## config.mk

```make
export PLATFORM = asap7
export DESIGN_NAME = button_arbiter
export DESIGN_NICKNAME = d
export VERILOG_FILES = /design/src/rtl/bomb_pkg.sv /design/src/rtl/register.sv /design/src/rtl/button_arbiter.sv
export SDC_FILE = /design/constraint.sdc
export NUM_CORES = 1
export LEC_CHECK = 0
export BUFFER_PORTS_ARGS = -buffer_cell BUFx2_ASAP7_75t_R
export CAP_MARGIN = 20
export CORE_ASPECT_RATIO = 0.6
export CORE_MARGIN = 1
export CORE_UTILIZATION = 50
export CORNER = BC
export CTS_BUF_LIST = BUFx16f_ASAP7_75t_R
export DETAILED_ROUTE_END_ITERATION = 10
export GPL_ROUTABILITY_DRIVEN = 0
export GPL_TIMING_DRIVEN = 0
export HOLD_SLACK_MARGIN = 5.0
export PLACE_DENSITY = 0.67
export REMOVE_ABC_BUFFERS = 1
export SYNTH_ARGS = -nofsm -noshare
export SYNTH_HDL_FRONTEND = slang
export SYNTH_SLANG_ARGS = --single-unit
```

## constraint.sdc

```tcl
# times in ps, capacitances in fF
create_clock -name clk -period 675 [get_ports clk]
set_input_delay 135 -clock clk [delete_from_list [all_inputs] [get_ports clk]]
set_output_delay 135 -clock clk [all_outputs]
set_load 2 [all_outputs]
```

## src/rtl/bomb_pkg.sv

```systemverilog
// Shared definitions for the bomb datapath: arbiter state encoding, button
// symbol codes and the control encoding of the generic register block.
package bomb_pkg;

  typedef enum logic [1:0] {
    ST_IDLE     = 2'b00,
    ST_DEBOUNCE = 2'b01,
    ST_HELD     = 2'b10,
    ST_RELEASE  = 2'b11
  } arb_state_t;

  typedef enum logic [1:0] {
    REG_CTRL_NOP = 2'b00,
    REG_CTRL_CLR = 2'b01,
    REG_CTRL_INC = 2'b10
  } reg_ctrl_t;

  // Symbols reported to the controller; 00 means nothing accepted yet.
  localparam logic [1:0] SYM_NONE = 2'b00;
  localparam logic [1:0] SYM_BTN0 = 2'b01;
  localparam logic [1:0] SYM_BTN1 = 2'b10;
  localparam logic [1:0] SYM_BTN2 = 2'b11;

  function automatic logic [2:0] priority_pick(input logic [2:0] levels);
    if (levels[2])      return 3'b100;
    else if (levels[1]) return 3'b010;
    else if (levels[0]) return 3'b001;
    else                return 3'b000;
  endfunction

  function automatic logic [1:0] symbol_of(input logic [2:0] onehot);
    unique case (onehot)
      3'b100:  return SYM_BTN2;
      3'b010:  return SYM_BTN1;
      3'b001:  return SYM_BTN0;
      default: return SYM_NONE;
    endcase
  endfunction

  function automatic logic multi_hot(input logic [2:0] levels);
    return (levels[2] & levels[1]) | (levels[2] & levels[0]) | (levels[1] & levels[0]);
  endfunction

endpackage

```

## src/rtl/register.sv

```systemverilog
// Generic counter/register with clear and increment commands and a
// synchronous active-high reset.
module register
  import bomb_pkg::*;
#(
  parameter int WIDTH = 8
) (
  input  logic             clk,
  input  logic             reset,
  input  reg_ctrl_t        ctrl,
  output logic [WIDTH-1:0] value
);

  // NOTE: sequential state uses non-blocking assignments so every flop
  // samples pre-edge values regardless of process ordering.
  always_ff @(posedge clk) begin
    if (reset) begin
      value <= '0;
    end else begin
      unique case (ctrl)
        REG_CTRL_CLR: value <= '0;
        REG_CTRL_INC: value <= value + WIDTH'(1);
        default:      value <= value;
      endcase
    end
  end

endmodule

```

## src/rtl/button_arbiter.sv

```systemverilog
// Debounces three push buttons, arbitrates simultaneous presses by fixed
// priority (bit2 > bit1 > bit0) and emits one registered pulse per press.
module button_arbiter
  import bomb_pkg::*;
#(
  parameter int DEBOUNCE_CYCLES = 500000
) (
  input  logic       clk,
  input  logic       async_reset,
  input  logic       enable,
  input  logic [2:0] buttons_raw,
  output logic [2:0] press_pulse,
  output logic [1:0] code,
  output logic       busy,
  output logic       collision
);

  localparam int                CNT_W    = $clog2(DEBOUNCE_CYCLES);
  localparam logic [CNT_W-1:0]  CNT_LAST = CNT_W'(DEBOUNCE_CYCLES - 1);

  logic [2:0]       sync1;
  logic [2:0]       sync2;
  arb_state_t       state;
  arb_state_t       state_next;
  logic [2:0]       winner;
  reg_ctrl_t        cnt_ctrl;
  logic [CNT_W-1:0] count;
  logic             accept;
  logic             fire;
  logic             winner_hit;
  logic             at_last;
  logic             any_high;

  // Counter only ever increments below CNT_LAST, so it cannot wrap.
  register #(
    .WIDTH(CNT_W)
  ) u_debounce_cnt (
    .clk  (clk),
    .reset(async_reset),
    .ctrl (cnt_ctrl),
    .value(count)
  );

  assign winner_hit = |(sync2 & winner);
  assign any_high   = |sync2;
  assign at_last    = (count == CNT_LAST);
  assign busy       = (state != ST_IDLE);

  // NOTE: every output of this block gets a default before the case, so no
  // path leaves a signal unassigned and no latch is inferred.
  always_comb begin
    state_next = state;
    cnt_ctrl   = REG_CTRL_NOP;
    accept     = 1'b0;
    fire       = 1'b0;
    unique case (state)
      ST_IDLE: begin
        if (enable && any_high) begin
          accept     = 1'b1;
          cnt_ctrl   = REG_CTRL_CLR;
          state_next = ST_DEBOUNCE;
        end
      end
      ST_DEBOUNCE: begin
        if (!winner_hit || !enable) begin
          state_next = ST_IDLE;
        end else if (at_last) begin
          fire       = 1'b1;
          state_next = ST_HELD;
        end else begin
          cnt_ctrl = REG_CTRL_INC;
        end
      end
      ST_HELD: begin
        if (!any_high) begin
          cnt_ctrl   = REG_CTRL_CLR;
          state_next = ST_RELEASE;
        end
      end
      ST_RELEASE: begin
        if (any_high) begin
          state_next = ST_HELD;
        end else if (at_last) begin
          state_next = ST_IDLE;
        end else begin
          cnt_ctrl = REG_CTRL_INC;
        end
      end
      default: state_next = ST_IDLE;
    endcase
  end

  always_ff @(posedge clk) begin
    if (async_reset) begin
      sync1       <= '0;
      sync2       <= '0;
      state       <= ST_IDLE;
      winner      <= '0;
      press_pulse <= '0;
      code        <= SYM_NONE;
      collision   <= 1'b0;
    end else begin
      sync1       <= buttons_raw;
      sync2       <= sync1;
      state       <= state_next;
      press_pulse <= fire ? winner : 3'b000;
      collision   <= accept && multi_hot(sync2);
      if (accept) begin
        winner <= priority_pick(sync2);
      end
      if (fire) begin
        code <= symbol_of(winner);
      end
    end
  end

endmodule

```

Word level (Yosys, flattened, before mapping) --
Index checks and enable logic that the tools add are counted.
Storage, ports and cells: bits in registers 36, bits of input ports 6
Operators by class: reductions and logical operators 12, multiplexer cells 23, equal/unequal tests 13, bitwise gates (word level) 7, add/subtract/negate cells 1
Operators with widths (count):
- $pmux W19 S2 | 1
- $mux W2 | 10
- $add A19 B1 Y19 const B | 1
- $eq A19 B19 Y1 const B | 1
- $pmux W2 S4 | 2
- $mux W1 | 8
- $eq A2 B2 Y1 const B | 3
- $ne A3 B3 Y1 const B | 2
- $pmux W2 S3 | 1
- $reduce_or A3 Y1 | 2
- $eq A2 B1 Y1 const B | 2
- $ne A2 B2 Y1 const B | 2
- $reduce_and A4 Y1 | 1
- $reduce_bool A2 Y1 | 2
- $and A1 B1 Y1 | 3
- $and A3 B3 Y3 | 1
- $eq A3 B1 Y1 const B | 1
- $eq A3 B2 Y1 const B | 1
- $eq A3 B3 Y1 const B | 1
- $mux W3 | 1
- $logic_and A1 B1 Y1 | 2
- $logic_not A1 Y1 | 2
- $logic_not A2 Y1 | 1
- $or A1 B1 Y1 | 2
- 3 further kinds | 3

Logic depth before layout (Yosys ltp) --
word-level depth 8, mapped depth 8

Hierarchy --
From an unflattened synthesis, not the netlist that was laid out.
Second synthesis, totals: cell total of the unflattened synthesis 236, area, all modules 28.635 sq um
Modules (own cells, without submodules):
- register | sequential area each 5.540 sq um, area an instance 17.350 sq um, times used 1, cells each 147
- button_arbiter | sequential area each 4.957 sq um, area an instance 11.285 sq um, times used 1, cells each 89

Worst setup path after synthesis --
No wires, ideal clock.
kind in2reg, from input enable, to register u_debounce_cnt.value[9], required time 660.9 ps, arrival 269.8 ps, path buffers 1, setup slack 391.1 ps, stages 7, cell sequence INVx1 -> OR3x1 -> AO21x1 -> OR2x2 -> BUFx3 -> OR5x1 -> NAND3x1
Between the ends: cells in the longest elaborated chain, start to end 6
RTL lines:
- start, declared | RTL line button_arbiter.sv:10 | input logic enable,
- $logic_not A1 Y1 | RTL line button_arbiter.sv:65 | if (!winner_hit || !enable) begin
- $logic_or A1 B1 Y1 | RTL line button_arbiter.sv:65
- $mux W2 | RTL line button_arbiter.sv:65
- $pmux W2 S4 * | RTL line button_arbiter.sv:56 | unique case (state)
- $eq A2 B2 Y1 / $eq A2 B1 Y1 (equally long branches) | RTL line register.sv:20 | unique case (ctrl)
- $pmux W19 S2 / $reduce_bool A2 Y1 (equally long branches)
- end signal, assigned | RTL line register.sv:22 | REG_CTRL_INC: value <= value + WIDTH'(1);
- end signal, assigned | RTL line register.sv:23 | default: value <= value;
- end, declared | RTL line register.sv:11 | output logic [WIDTH-1:0] value
Mark *: on every way between the ends. The rest lies on a longest branch, timed or not. A chain may end at the register's enable or synchronous reset.

Final worst setup path --
from input enable, to register u_debounce_cnt.value[15]
The elaborated chain is that of the path after synthesis.

==> flow_metrics.env <==
export IMPL_vias_per_cell=7.12
export IMPL_netlist_instances=209
export IMPL_fp_row_count=20
export IMPL_dr_pass1_iters=3
export IMPL_crit_required_ps=692
export IMPL_power_density_mw_per_mm2=6610
export IMPL_post_place_ws_ps=358
export IMPL_synth_seq_area_share=0.397
export IMPL_tightest_slew_ps=104
export IMPL_grt_pass1_wl_microns=746
export IMPL_layout_drive_gt1_share=0.251
export IMPL_p_int_mw=0.155
export IMPL_synth_area_per_cell_sq_um=0.126
export IMPL_port_buffers=12
export IMPL_cts_root_buffer="BUFx16f"
export IMPL_cp_end_kind="flop"
export IMPL_vdd_drop_max_v=0.00211
export IMPL_mostFrequentLayoutCell="DFFHQNx1"
export IMPL_p_sw_frac=0.206
export IMPL_fmax_ghz=3.45
export IMPL_timing_final_ws_setup_ps=385
export IMPL_start_util=0.524
export IMPL_p_leak_nw=18.2
export IMPL_finalCriticalPeriod_ps=290
export IMPL_antenna_left=0
export IMPL_cts_setup_buffers=0
export IMPL_pwr_share_comb=0.047
export IMPL_p_sw_mw=0.0401
export IMPL_final_cells=259
export IMPL_cts_resized_gates=0
export IMPL_fin_total_pwr_mw=0.195
export IMPL_clkTransAtPathRegs_ps=8
export IMPL_final_cell_mix="36 x DFFHQNx1, 25 x INVx1, 23 x NOR2x1, 13 x OR3x1"
export IMPL_clkLatencyLatePin_ps=32
export IMPL_diodes=0
export IMPL_coreArea_sq_um=50.4
export IMPL_drc=0
export IMPL_die_h_microns=7.63
export IMPL_cts_sinks=36
export IMPL_post_route_util=0.584
export IMPL_synthesis_area_sq_um=26.4
export IMPL_synth_cell_types=30
export IMPL_numCtsBuffers=5
export IMPL_syn2layout_area_growth_pct=11.4
export IMPL_critPathKind="primary input to flop"
export IMPL_seq_power_share=0.432
export IMPL_synth_warnings=1
export IMPL_fin_tns_setup_ps=0
export IMPL_holdWs_ps=33.2
export IMPL_synth_seq_cells=36
export IMPL_drv_slew=0
export IMPL_rsz0062_at_grt="false"
export IMPL_cts_max_path_buffers=2
export IMPL_drt_wirelength_per_cell_microns=1.71
export IMPL_maxCapViolCount=0
export IMPL_min_path_type="flop to flop"
export IMPL_max_slew_margin=0.676
export IMPL_h_tree_depth=2
export IMPL_hold_buffers=0
export IMPL_startpoint_type="primary input"
export IMPL_io_pins=13
export IMPL_hpwl_microns=330
export IMPL_placed_cell_area_sq_um=27.7
export IMPL_die_area_sq_um=86.9
export IMPL_numPlacedInstances=252
export IMPL_grt_pass1_vias=1684
export IMPL_overflow=0
export IMPL_tritoncts="built"
export IMPL_fin_area_sq_um=29.5
export IMPL_finalCritPeriodShare=0.429
export IMPL_fin_nets=225
export IMPL_grt_util_all_layers=0.0685
export IMPL_setup_viol=0
export IMPL_finalHoldViolations=0
export IMPL_drtIter0Drc=40
export IMPL_cp_max_fo=21
export IMPL_finalWirelength_microns=444
export IMPL_vias=1843
export IMPL_power_frac_clock=0.522
export IMPL_grt_max_degree=30
export IMPL_clock_skew_ps=2.33
export IMPL_status="complete, no violations"
export IMPL_dieWidth_microns=11.4
export IMPL_cp_arrival_ps=307
==> critical path: stages <==
cell and delay [ps]:
BUFx2 13, INVx1 6, OR3x1 23, AO21x1 26, OR2x2 45, OR3x4 44, AOI211x1 11
==> synthesized netlist by cell type <==
cell type  instances  area (sq um)
BUFx6f             1         0.146
AND3x1            12          1.05
INVx1             25          1.09
AOI21x1            3         0.350
OR4x1             10          1.02
XOR2x2             3         0.481
BUFx3              1        0.0875
OR3x4              1         0.131
OR5x1              3         0.350
MAJx2              1         0.131
AND2x2             7         0.612
NOR3x1             1         0.160
OR3x1             13          1.14
AND5x1             2         0.233
OR4x2              3         0.350
AOI211x1           1         0.175
AND4x1             2         0.204
OA222x2            1         0.175
BUFx2              7         0.510
AO221x1            2         0.292
NAND2x1            7         0.612
AO21x1            12          1.05
OA211x2            8         0.933
OR2x2              5         0.437
AO32x1             1         0.117
DFFHQNx1          36          10.5
NAND3x1            2         0.321
NOR2x1            23          2.01
OAI21x1            9          1.05
OA21x2             7         0.714
==> power groups by stage <==
stage	Combinational [mW]	Sequential, mW	Clock, mW
2_1_floorplan	0.00629	0.0856	0
3_3_place_gp	0.00903	0.0857	0
3_5_place_dp	0.00909	0.0858	0
4_1_cts	0.00911	0.0841	0.102
5_1_grt	0.00950	0.0839	0.105
6_report	0.00909	0.0840	0.102
==> registers in the layout, indices dropped and copies added (netlist names) <==
signal	flops
sync1	3
u_debounce_cnt.value	19
state	2
code	2
winner	3
sync2	3
collision	1
press_pulse	3
==> logic make-up after synthesis <==
kind of cell	Yosys count	share of synthesized area
DFF	36	0.397
AOI/OAI and AO/OA	44	0.184
and+or+nand+nor	91	0.327
buffers and inverters	34	0.0695
xor gates and xnor gates	3	0.0182
adders and majority gates	1	0.00496
==> path summary, 6_finish.rpt <==
check	cells after the start	end	slack, ps	start
setup / recovery	7	u_debounce_cnt.value[15]	385	enable
hold / removal	1	sync2[1]	33	sync1[1]
hold reg to reg	1	sync2[1]	33	sync1[1]
setup reg to reg	6	u_debounce_cnt.value[18]	414	u_debounce_cnt.value[0]
==> routing by layer <==
| layer | global-route usage | wire, microns | vias to the layer above |
|---|---|---|---|
| M4 | 0.0251 | 42 | 13 |
| M2 | 0.166 | 196 | 973 |
| M7 | 0 | 0 | - |
| M5 | 0.0247 | 11 | 0 |
| M1 | - | - | 748 |
| M3 | 0.122 | 194 | 109 |
| M6 | 0 | 0 | 0 |
==> area by class of cell <==
cell class | count | area [sq um]
Inverter | 25 | 1.09
Sequential cell | 36 | 10.5
Fill cell | 256 | 21.0
Clock buffer | 5 | 1.60
Clock inverter | 2 | 0.117
Tap cell | 40 | 1.17
Timing Repair Buffer | 12 | 0.875
Multi-Input combinational cell | 139 | 14.1
Power figures use the tool's default switching activity.
